--- src/rtl/clk_rate_ctrl.sv ---
// clk_rate_ctrl: run-time controller for a divided timebase.
// Emits a one-cycle o_tick every o_div cycles of i_clk. Start/stop sequencing
// lets the current period finish before going idle. New divisors are taken
// over a valid/ready handshake and applied only on period boundaries.
// Optional feature: define CLK_RATE_CTRL_CLKOUT_EN to add the o_clk square
// wave output, which toggles on every tick (period 2*o_div).
module clk_rate_ctrl #(
  parameter int               NBITS   = 8,
  parameter logic [NBITS-1:0] DEF_DIV = 4
) (
  input  logic             i_clk,
  input  logic             i_rst,
  input  logic             i_start,
  input  logic             i_stop,
  input  logic             i_cfg_valid,
  input  logic [NBITS-1:0] i_cfg_div,
  output logic             o_cfg_ready,
  output logic             o_tick,
  output logic             o_busy,
  output logic [NBITS-1:0] o_div
`ifdef CLK_RATE_CTRL_CLKOUT_EN
  ,
  output logic             o_clk
`endif
);

  typedef enum logic [1:0] {
    IDLE     = 2'd0,
    RUN      = 2'd1,
    STOPPING = 2'd2
  } state_t;

  state_t           state;
  logic [NBITS-1:0] cnt;
  logic [NBITS-1:0] pend_div;

  logic cfg_xfer;
  logic cfg_nonzero;
  logic at_wrap;

  // Handshake and period-boundary decode, shared by every branch of the FSM.
  always_comb begin
    cfg_xfer    = i_cfg_valid & o_cfg_ready;
    cfg_nonzero = (i_cfg_div != '0);
    at_wrap     = (cnt == o_div - 1'b1);
  end

  // Busy reflects the state register directly, so it is glitch-free.
  assign o_busy = (state != IDLE);

  // FSM, period counter, divisor handshake and tick generation.
  // NOTE: every register here is assigned with <= so all updates see the
  // pre-edge values; mixing = in a clocked block creates order-dependent logic.
  always_ff @(posedge i_clk or posedge i_rst) begin
    if (i_rst) begin
      state       <= IDLE;
      cnt         <= '0;
      pend_div    <= '0;
      o_tick      <= 1'b0;
      o_cfg_ready <= 1'b1;
      o_div       <= DEF_DIV;
`ifdef CLK_RATE_CTRL_CLKOUT_EN
      o_clk       <= 1'b0;
`endif
    end else begin
      case (state)
        IDLE: begin
          // Counter and tick are frozen; a divisor offered here applies at once,
          // so a simultaneous start runs its first period with the new value.
          o_tick <= 1'b0;
          cnt    <= '0;
          if (cfg_xfer && cfg_nonzero) o_div <= i_cfg_div;
          if (i_start) state <= RUN;
        end

        RUN, STOPPING: begin
          if (at_wrap) begin
            o_tick <= 1'b1;
            cnt    <= '0;
`ifdef CLK_RATE_CTRL_CLKOUT_EN
            o_clk  <= ~o_clk;
`endif
            // Ready low means a divisor is waiting for this boundary.
            if (!o_cfg_ready) begin
              o_div       <= pend_div;
              o_cfg_ready <= 1'b1;
            end
          end else begin
            o_tick <= 1'b0;
            cnt    <= cnt + 1'b1;
          end

          // A transfer only happens with ready high, so it never collides with
          // the pending-apply path above. A zero divisor is accepted and dropped.
          if (cfg_xfer && cfg_nonzero) begin
            pend_div    <= i_cfg_div;
            o_cfg_ready <= 1'b0;
          end

          if (state == RUN) begin
            if (i_stop) state <= STOPPING;
          end else begin
            // Start cancels the stop without touching the counter phase.
            if (i_start)      state <= RUN;
            else if (at_wrap) state <= IDLE;
          end
        end

        default: state <= IDLE;
      endcase
    end
  end

endmodule

--- config.mk ---
export PLATFORM = ihp-sg13g2
export DESIGN_NAME = clk_rate_ctrl
export DESIGN_NICKNAME = d
export VERILOG_FILES = /design/src/rtl/clk_rate_ctrl.sv
export SDC_FILE = /design/constraint.sdc
export NUM_CORES = 1
export LEC_CHECK = 0
export ABC_AREA = 0
export BUFFER_PORTS_ARGS = -buffer_cell sg13g2_buf_2
export CORE_UTILIZATION = 55
export DETAILED_ROUTE_END_ITERATION = 6
export HOLD_SLACK_MARGIN = 0.15
export PLACE_DENSITY = 0.85
export SLEW_MARGIN = 15
export SYNTH_ARGS = -nofsm -noshare
export SYNTH_HDL_FRONTEND = slang
export SYNTH_SLANG_ARGS = --single-unit
export TNS_END_PERCENT = 1
--- constraint.sdc ---
create_clock -name i_clk -period 2.6 [get_ports i_clk]
set_input_delay 0.26 -clock i_clk [delete_from_list [all_inputs] [get_ports i_clk]]
set_output_delay 0.26 -clock i_clk [all_outputs]
set_load 0.02 [all_outputs]
==> results of run 1 <==
layout by cell type, fill, tap and decap left out:
master / n
nor2_1: 6
nand3b_1: 10
dfrbpq_1: 28
a22oi_1: 2
buf_4: 5
a21o_1: 1
mux2_1: 22
xor2_1: 2
a221oi_1: 1
o21ai_1: 22
or2_2: 1
nor4_2: 1
a21oi_1: 7
nand3_1: 12
nand2b_1: 12
nor2b_1: 7
buf_2: 23
inv_1: 20
nor4_1: 3
or3_1: 1
xnor2_1: 6
and4_1: 1
and2_1: 7
nand2_1: 17
and3_1: 5
nand4_1: 16
nand2b_2: 1
buf_1: 16
nor3_2: 2
or2_1: 2
nor2_2: 1
flip-flops by register name (all words and copies together), names as in the netlist:
name	flops
cnt	8
o_div	8
pend_div	8
state	2
o_cfg_ready	1
o_tick	1
power by group through the flow:
stage               clock network, W  registers [W]  logic (W)
floorplan                          0       0.000806   0.000383
detailed placement                 0       0.000797   0.000526
CTS                         0.000164       0.000789   0.000529
global route                0.000180       0.000805   0.000584
global placement                   0       0.000794   0.000517
finish                      0.000160       0.000789   0.000527
worst paths after layout:
path,startpoint,to,slack [ps],cells after the start
max in group asynchronous,i_rst,o_div[7],1900,3
setup reg to reg,o_div[3],o_tick,980,7
hold / removal,i_stop,state[1],230,3
setup / recovery,o_div[3],o_tick,980,7
min in group asynchronous,i_rst,o_div[0],410,2
hold reg to reg,o_tick,o_tick,310,2
cell type report:
| cell class | count | area share (%) |
|---|---|---|
| sequential | 28 | 36.6 |
| timing repair buffer | 39 | 8.66 |
| multi-input combinational | 168 | 49.9 |
| inverter | 20 | 2.90 |
| clock buffer | 5 | 1.94 |
kinds of logic after synthesis:
family,Yosys count,synth area share [%]
AOI/OAI and AO/OA,33,8.98
and+or+nand+nor,105,30.1
xor gates and xnor gates,8,3.34
DFF,28,39.5
muxes,22,11.5
buffers and inverters,30,6.58
worst register-to-register path, stage by stage (launching register included):
cell and delay (ps):
dfrbpq_1 270, xnor2_1 170, mux2_1 190, mux2_1 120, a221oi_1 270, buf_1 230, and3_1 170, nand2b_1 80
per-layer routing:
metal / global-route usage [%] / vias to the layer above / wire (um)
Metal4: 0 / 0 / 148
Metal3: 10.8 / 25 / 2620
Metal1: - / 888 / -
Metal5: 0 / - / 0
Metal2: 16.8 / 717 / 3050
per-stage QoR:
stage / setup WS (ps) / area (um2) / instances / utilization, %
6_report: 979 / 3750 / 260 / 62.6
5_1_grt: 848 / 3750 / 260 / 62.6
4_1_cts: 979 / 3750 / 260 / 62.6
3_5_place_dp: 1010 / 3680 / 255 / 61.4
3_3_place_gp: 1060 / 3680 / 255 / 61.4
2_1_floorplan: 1280 / 3470 / 226 / -
==> metrics, run 1 <==
DRT iter0 DRCs 100; worst-path maximum fanout 8; num rows 20; Multi-input gate area 1870 um2; Hold-fix buffers, CTS 0; Internal 0.00102 W; Final nets 275; num ports 24; CTS max path bufs 2; cell with the most instances after synthesis dfrbpq_1; Hold WC Path Type in -> reg; Core Footprint 5990 um2; Die W 114 um; Initial Utilization 58.0%; RSZ-0062 raised after global routing no; Synth warnings 1; Setup Skew 5.96 ps; Clk Latency, worst-skew pair 200 ps; CTS-repair resized insts 0; first-pass GRT wire length 9.64 mm; CTS Sinks 28; Placer Congestion 0.490; Crit path largest cell delay 270 ps; vias in the first global route 1654; root buf cell buf_4; Clock power frac 10.8%; share of cells above drive strength 1 13.1%; Top FF cell, synth dfrbpq_1; GRT Overall Usage 6.70%; n_diodes 0; CP Capture Type flip-flop; syn_area_per_cell 15.4 um2; sw power 0.000457 W; Critical Path Start Type flip-flop; total power 0.00148 W; #FFs+latches synth 28; H-tree depth 2; postcts setup bufs 0; Post-DP HPWL 4.60 mm; port bufs 23; crit-path leading delay family multiplexers; Sequential Area 1370 um2; Post-Synthesis Cell Area 3470 um2; Syn Nets 239; Slew @ Worst Pin 393 ps; largest net degree at the start of global routing 9; final hold violation count 0; Netlist cell types 32; Seq pwr share 53.5%; peak supply drop 6860 uV; initial antenna violation count 0; DRT antenna net count 0; sequential share of the synthesized area 39.5%; Synth area leaders dfrbpq_1 39%, mux2_1 11%, o21ai_1 5.7%; Area Growth Syn to Fin 7.99%; sw frac 31.0%; tapcell count 0; Fill cells 324; top-area cell type share of the netlist area 39.5%; combinational fraction of design power 35.7%; Sum Neg Setup Slack 0 ps; max-fanout violation count 0; Synth Instances 226; Clock Pin Slew Worst Setup and Hold Paths 50 ps; required time of the worst setup path 2680 ps; Leak 155 nW; f_max 617 MHz; grt ovf 0; commonest cells in the netlist 28 x dfrbpq_1, 22 x mux2_1, 22 x o21ai_1; Hold Slack 229 ps; DR vias 1630; Rel. slew slack 84.3%; die area 13100 um2; overall die height 114 um; drt wl/cell 22.4 um; outcome finished, final reports clean; maxcap violations 0; Tmin final 1620 ps; WP data arrival 1700 ps; Routed WL 5.82 mm; crit-path cells xnor2_1 > mux2_1 > mux2_1 > a221oi_1 > buf_1 > and3_1 > nand2b_1; crit path buf inv count 1; Vias/cell 6.27; fin. max-slew vios 0; TritonCTS buffer count 5; First-pass DRT Iterations 4; Cell Pwr Density 393 nW/um2; Final setup viols 0; slowest CP cell dfrbpq_1; area leader, netlist dfrbpq_1; # DRC 0; fin crit share 62.4%; most frequent CP cell mux2_1; CP Class reg -> reg; TritonCTS clock tree done
(Power assumes the default switching activity.)
==> run 2: changes to the inputs <==
==> constraint.sdc (replaced) <==
create_clock -name i_clk -period 1.7 [get_ports i_clk]
set_input_delay 0.17 -clock i_clk [delete_from_list [all_inputs] [get_ports i_clk]]
set_output_delay 0.17 -clock i_clk [all_outputs]
set_load 0.02 [all_outputs]
==> metrics, run 2 (same netlist as run 1, synthesis figures left out) <==
outcome finished, final reports clean (unchanged); Hold WC Path Type in -> reg (unchanged); initial antenna violation count 0 (unchanged); drt wl/cell 23.2 um (was 22.4 um); CP Capture Type flip-flop (unchanged); num rows 20 (unchanged); Final nets 284 (was 275); crit-path cells xnor2_1 > mux2_1 > mux2_1 > a221oi_1 > buf_1 > buf_1 > nand4_1 > nand4_1 (was xnor2_1 > mux2_1 > mux2_1 > a221oi_1 > buf_1 > and3_1 > nand2b_1); TritonCTS clock tree done (unchanged); Critical Path Start Type flip-flop (unchanged); root buf cell buf_4 (unchanged); tapcell count 0 (unchanged); crit path buf inv count 2 (was 1); Util after Layout 64.1% (was 62.6%); crit-path leading delay family multiplexers (unchanged); Sequential Area 1370 um2 (unchanged); first-pass GRT wire length 10.3 mm (was 9.64 mm); Core Footprint 5990 um2 (unchanged); vias in the first global route 1741 (was 1654); Slew @ Worst Pin 291 ps (was 393 ps); Crit path largest cell delay 270 ps (about the same); die area 13100 um2 (unchanged); Tmin final 1510 ps (was 1620 ps); GRT Overall Usage 7.05% (was 6.70%); CTS Sinks 28 (unchanged); final hold violation count 0 (unchanged); Clk Latency, worst-skew pair 200 ps (about the same); maxcap violations 0 (unchanged); Setup Skew 5.45 ps (was 5.96 ps); CTS max path bufs 2 (unchanged); wire length on Metal3 2.64 mm (was 2.62 mm); worst-path maximum fanout 7 (was 8); commonest non-fill, non-tap cells in the layout 28 x dfrbpq_1, 24 x buf_2, 22 x o21ai_1, 22 x mux2_1, 22 x buf_1 (was 28 x dfrbpq_1, 23 x buf_2, 22 x o21ai_1, 22 x mux2_1, 20 x inv_1); Clock Pin Slew Worst Setup and Hold Paths 50 ps (about the same); f_max 662 MHz (was 617 MHz); Rel. slew slack 88.4% (was 84.3%); share of cells above drive strength 1 13.0% (was 13.1%); CP Class reg -> reg (unchanged); TritonCTS buffer count 5 (unchanged); port bufs 23 (unchanged); fin. max-slew vios 0 (unchanged); Die W 114 um (unchanged); Top Registers cnt x8, o_div x8, pend_div x8 (unchanged); WP data arrival 1590 ps (was 1700 ps); # DRC 0 (unchanged); Post-DP HPWL 4.87 mm (was 4.60 mm); critical path depth 8 (was 7); peak supply drop 6320 uV (was 6860 uV); n_diodes 0 (unchanged); DRT antenna net count 0 (unchanged); RSZ-0062 raised after global routing no (unchanged); Metal4 wire length 254 um (was 148 um); Placer Congestion 0.488 (was 0.490); FF-to-FF path depth 8 (was 7); Hold Path Cell Cnt 2 (was 3); DR vias 1739 (was 1630); Metal2 WL 3.34 mm (was 3.05 mm); Final setup viols 0 (unchanged); Sum Neg Setup Slack 0 ps (unchanged); Initial Utilization 58.0% (unchanged); num ports 24 (unchanged); max-fanout violation count 0 (unchanged); required time of the worst setup path 1780 ps (was 2680 ps); Routed WL 6.23 mm (was 5.82 mm); Fill cells 299 (was 324); grt ovf 0 (unchanged); Vias/cell 6.46 (was 6.27); Multi-input gate area 1870 um2 (unchanged); largest net degree at the start of global routing 9 (unchanged); Cell Pwr Density 593 nW/um2 (was 393 nW/um2); Leak 155 nW (about the same); overall die height 114 um (unchanged); fin crit share 88.9% (was 62.4%); DRT iter0 DRCs 165 (was 100); slowest CP cell dfrbpq_1 (unchanged); commonest non-fill, non-tap cell in the layout dfrbpq_1 (unchanged); H-tree depth 2 (unchanged); Area Growth Syn to Fin 10.4% (was 7.99%); First-pass DRT Iterations 4 (unchanged)
[run 2: cell count changes in the layout (fill, tap and decap cells not counted)]
cell	delta
buf_2	+1
buf_1	+6
dlygate4sd3_1	+2
[run 2: path summary, 6_finish.rpt]
| check | slack [ps] | start | end |
|---|---|---|---|
| max in group asynchronous | 1080 | i_rst | o_div[6] |
| max reg2reg | 190 | o_div[3] | o_div[2] |
| min | 180 | i_cfg_div[1] | pend_div[1] |
| min in group asynchronous | 300 | i_rst | o_div[0] |
| min reg2reg | 320 | o_tick | o_tick |
| max | 190 | o_div[3] | o_div[2] |
[run 2: where the power goes]
part	total (W)	switching (W)	internal [W]
sequential	0.00121	0.000147	0.00106
combinational	0.000820	0.000430	0.000390
clock	0.000246	0.000136	0.000109
[run 2: area by class of cell]
cell class	instances	share of cell area (%)
Multi-Input combinational cell	168	48.8
Sequential cell	28	35.8
Timing Repair Buffer	48	10.7
Inverter	20	2.84
Clock buffer	5	1.89
[run 2: timing repair]
action                                  CTS  global route
endpoints found under the setup margin    0            12
hold endpoints to repair                  2             0
gates resized for setup                   0             0
hold buffers                              2             0
setup buffers                             0             5
[run 2: metal layers]
layer | vias up | GRT usage (%) | part of all wire [%]
Metal4 | 0 | 0.0737 | 4.1
Metal3 | 47 | 10.4 | 42
Metal1 | 904 | - | -
Metal5 | - | 0 | 0
Metal2 | 788 | 18.8 | 54
[run 2: through the flow]
stage	instances	setup WS [ps]	total power, W	hold WS (ps)	instance area [um2]
after floorplan	226	377	0.00182	266	3470
final	269	189	0.00227	183	3840
after global routing	269	85.8	0.00241	159	3840
after detailed placement	257	120	0.00203	305	3690
after global placement	257	173	0.00201	286	3690
after CTS	264	94.1	0.00228	174	3800
[run 2: worst register-to-register path: cells and delay by family, from the launching register on]
family,cells,stage delay (ps)
xor gates and xnor gates,1,160
buffers and inverters,2,300
and+or+nand+nor,2,220
muxes,2,310
AOI/OAI and AO/OA,1,140
DFF,1,270
==> run 3: changes to the inputs <==
--- a/config.mk
+++ b/config.mk
@@ -7,10 +7,12 @@
 export LEC_CHECK = 0
 export ABC_AREA = 0
 export BUFFER_PORTS_ARGS = -buffer_cell sg13g2_buf_2
-export CORE_UTILIZATION = 55
+export CELL_PAD_IN_SITES_DETAIL_PLACEMENT = 0
+export CELL_PAD_IN_SITES_GLOBAL_PLACEMENT = 1
+export CORE_UTILIZATION = 47
 export DETAILED_ROUTE_END_ITERATION = 6
 export HOLD_SLACK_MARGIN = 0.15
-export PLACE_DENSITY = 0.85
+export PLACE_DENSITY = 0.9
 export SLEW_MARGIN = 15
 export SYNTH_ARGS = -nofsm -noshare
 export SYNTH_HDL_FRONTEND = slang
==> metrics, run 3 (same netlist as run 1, synthesis figures left out) <==
fin. max-slew vios 0 (unchanged); critical path depth 8 (unchanged); RSZ-0062 raised after global routing no (unchanged); post-placement setup slack 210 ps (was 120 ps); first-pass GRT wire length 9.88 mm (was 10.3 mm); Critical R2R Launch cnt[3] (was o_div[3]); Leak 214 nW (was 155 nW); num ports 24 (unchanged); Core Footprint 7110 um2 (was 5990 um2); CTS max path bufs 2 (unchanged); fin crit share 89.4% (was 88.9%); Clock Pin Slew Worst Setup and Hold Paths 50 ps (about the same); Seq pwr share 52.8% (was 53.1%); DRT iter0 DRCs 77 (was 165); Cell Pwr Density 591 nW/um2 (was 593 nW/um2); Routed WL 6.09 mm (was 6.23 mm); combinational fraction of design power 36.7% (was 36.1%); drt wl/cell 22.6 um (was 23.2 um); R2R setup slack 180 ps (was 190 ps); WP data arrival 1600 ps (was 1590 ps); initial antenna violation count 0 (unchanged); max-fanout violation count 0 (unchanged); Rel. slew slack 83.1% (was 88.4%); sw frac 30.8% (was 31.4%); num rows 22 (was 20); peak supply drop 4980 uV (was 6320 uV); port bufs 23 (unchanged); final hold violation count 0 (unchanged); postcts setup bufs 0 (unchanged); worst-path maximum fanout 5 (was 7); Initial Utilization 48.9% (was 58.0%); Die W 121 um (was 114 um); DR vias 1688 (was 1739); First-pass DRT Iterations 4 (unchanged); crit-path cells xnor2_1 > mux2_1 > mux2_1 > a221oi_1 > buf_2 > buf_1 > and2_1 > o21ai_1 (was xnor2_1 > mux2_1 > mux2_1 > a221oi_1 > buf_1 > buf_1 > nand4_1 > nand4_1); Worst R2R End cnt[1] (was o_div[2]); Clk Latency, worst-skew pair 200 ps (about the same); Finished Layout Cells 269 (unchanged); CP Class reg -> reg (unchanged); Area Growth Syn to Fin 11.4% (was 10.4%); Critical Path Start Type flip-flop (unchanged); f_max 658 MHz (was 662 MHz); Fill cells 432 (was 299); n_diodes 0 (unchanged); required time of the worst setup path 1780 ps (about the same); share of cells above drive strength 1 13.8% (was 13.0%); maxcap violations 0 (unchanged); grt ovf 0 (unchanged); Post-DP HPWL 4.82 mm (was 4.87 mm); cell total after placement 262 (was 257); total power 0.00228 W (was 0.00227 W); Sum Neg Setup Slack 0 ps (unchanged); root buf cell buf_4 (unchanged); DRT antenna net count 0 (unchanged); Top Registers cnt x8, o_div x8, pend_div x8 (unchanged); CTS Sinks 28 (unchanged); Final setup viols 0 (unchanged); TritonCTS clock tree done (unchanged); Placer Congestion 0.471 (was 0.488); Crit path largest cell delay 260 ps (was 270 ps); die area 14600 um2 (was 13100 um2); most frequent CP cell mux2_1; Hold WC Path Type in -> reg (unchanged); Slew @ Worst Pin 423 ps (was 291 ps); crit path buf inv count 2 (unchanged); vias in the first global route 1719 (was 1741); TritonCTS buffer count 5 (unchanged); Sequential Area 1370 um2 (unchanged); Internal 0.00158 W (was 0.00156 W); Final nets 284 (unchanged); Hold Slack 184 ps (was 183 ps); # DRC 0 (unchanged); sw power 0.000704 W (was 0.000713 W); overall die height 121 um (was 114 um); GRT Overall Usage 5.93% (was 7.05%); FF-to-FF path depth 8 (unchanged); Multi-input gate area 1870 um2 (unchanged); H-tree depth 2 (unchanged); Vias/cell 6.28 (was 6.46); final worst setup slack 180 ps (was 189 ps); CP endpoint cnt[1] (was o_div[2]); Critical Path Source cnt[3] (was o_div[3]); largest net degree at the start of global routing 9 (unchanged); Clock power frac 10.5% (was 10.8%); outcome finished, final reports clean (unchanged); commonest non-fill, non-tap cell in the layout dfrbpq_1 (unchanged); tapcell count 0 (unchanged); CP Capture Type flip-flop (unchanged); crit-path leading delay family multiplexers (unchanged); slowest CP cell dfrbpq_1 (unchanged); commonest non-fill, non-tap cells in the layout 28 x dfrbpq_1, 24 x buf_2, 22 x o21ai_1, 22 x mux2_1 (was 28 x dfrbpq_1, 24 x buf_2, 22 x o21ai_1, 22 x mux2_1, 22 x buf_1); Tmin final 1520 ps (was 1510 ps); Setup Skew 7.26 ps (was 5.45 ps)
==> run 3: cell type report <==
class	instances	area share (%)
inverters	20	2.81
multi-input cells	168	48.4
repair buffers	48	11.4
clock buffers	5	1.88
flip-flops and latches	28	35.5
==> run 3: metal layers <==
metal	GRT usage, %	vias up	wire (um)
Metal4	0	0	56
Metal2	14.7	764	3290
Metal5	0	-	0
Metal3	9.57	19	2740
Metal1	-	905	-
==> run 3: how the worst min path moves through the flow <==
stage | end | depth (start not counted) | slack (ps) | from
floorplan | state[1] | 2 | 270 | i_stop
global placement | o_tick | 2 | 290 | o_tick
detailed placement | o_tick | 2 | 310 | o_tick
CTS | pend_div[1] | 2 | 180 | i_cfg_div[1]
global route | pend_div[0] | 2 | 170 | i_cfg_div[0]
finish | pend_div[2] | 2 | 180 | i_cfg_div[2]
==> run 3: stage by stage <==
| stage | cell area, um2 | utilization, % |
|---|---|---|
| 2_1_floorplan | 3470 | - |
| 5_1_grt | 3870 | 54.4 |
| 4_1_cts | 3870 | 54.4 |
| 3_5_place_dp | 3760 | 53.0 |
| 6_report | 3870 | 54.4 |
| 3_3_place_gp | 3760 | 53.0 |
==> run 3: what timing repair did <==
item                      4_1_cts  5_1_grt
hold buffers                    2        0
hold endpoints to repair        2        0
gates resized for setup         0        0
==> run 3: power by group through the flow <==
stage / logic (W) / registers [W] / clock network, W
detailed placement: 0.000834 / 0.00122 / 0
global placement: 0.000821 / 0.00122 / 0
floorplan: 0.000586 / 0.00123 / 0
CTS: 0.000842 / 0.00121 / 0.000248
finish: 0.000838 / 0.00121 / 0.000240
global route: 0.000917 / 0.00123 / 0.000272
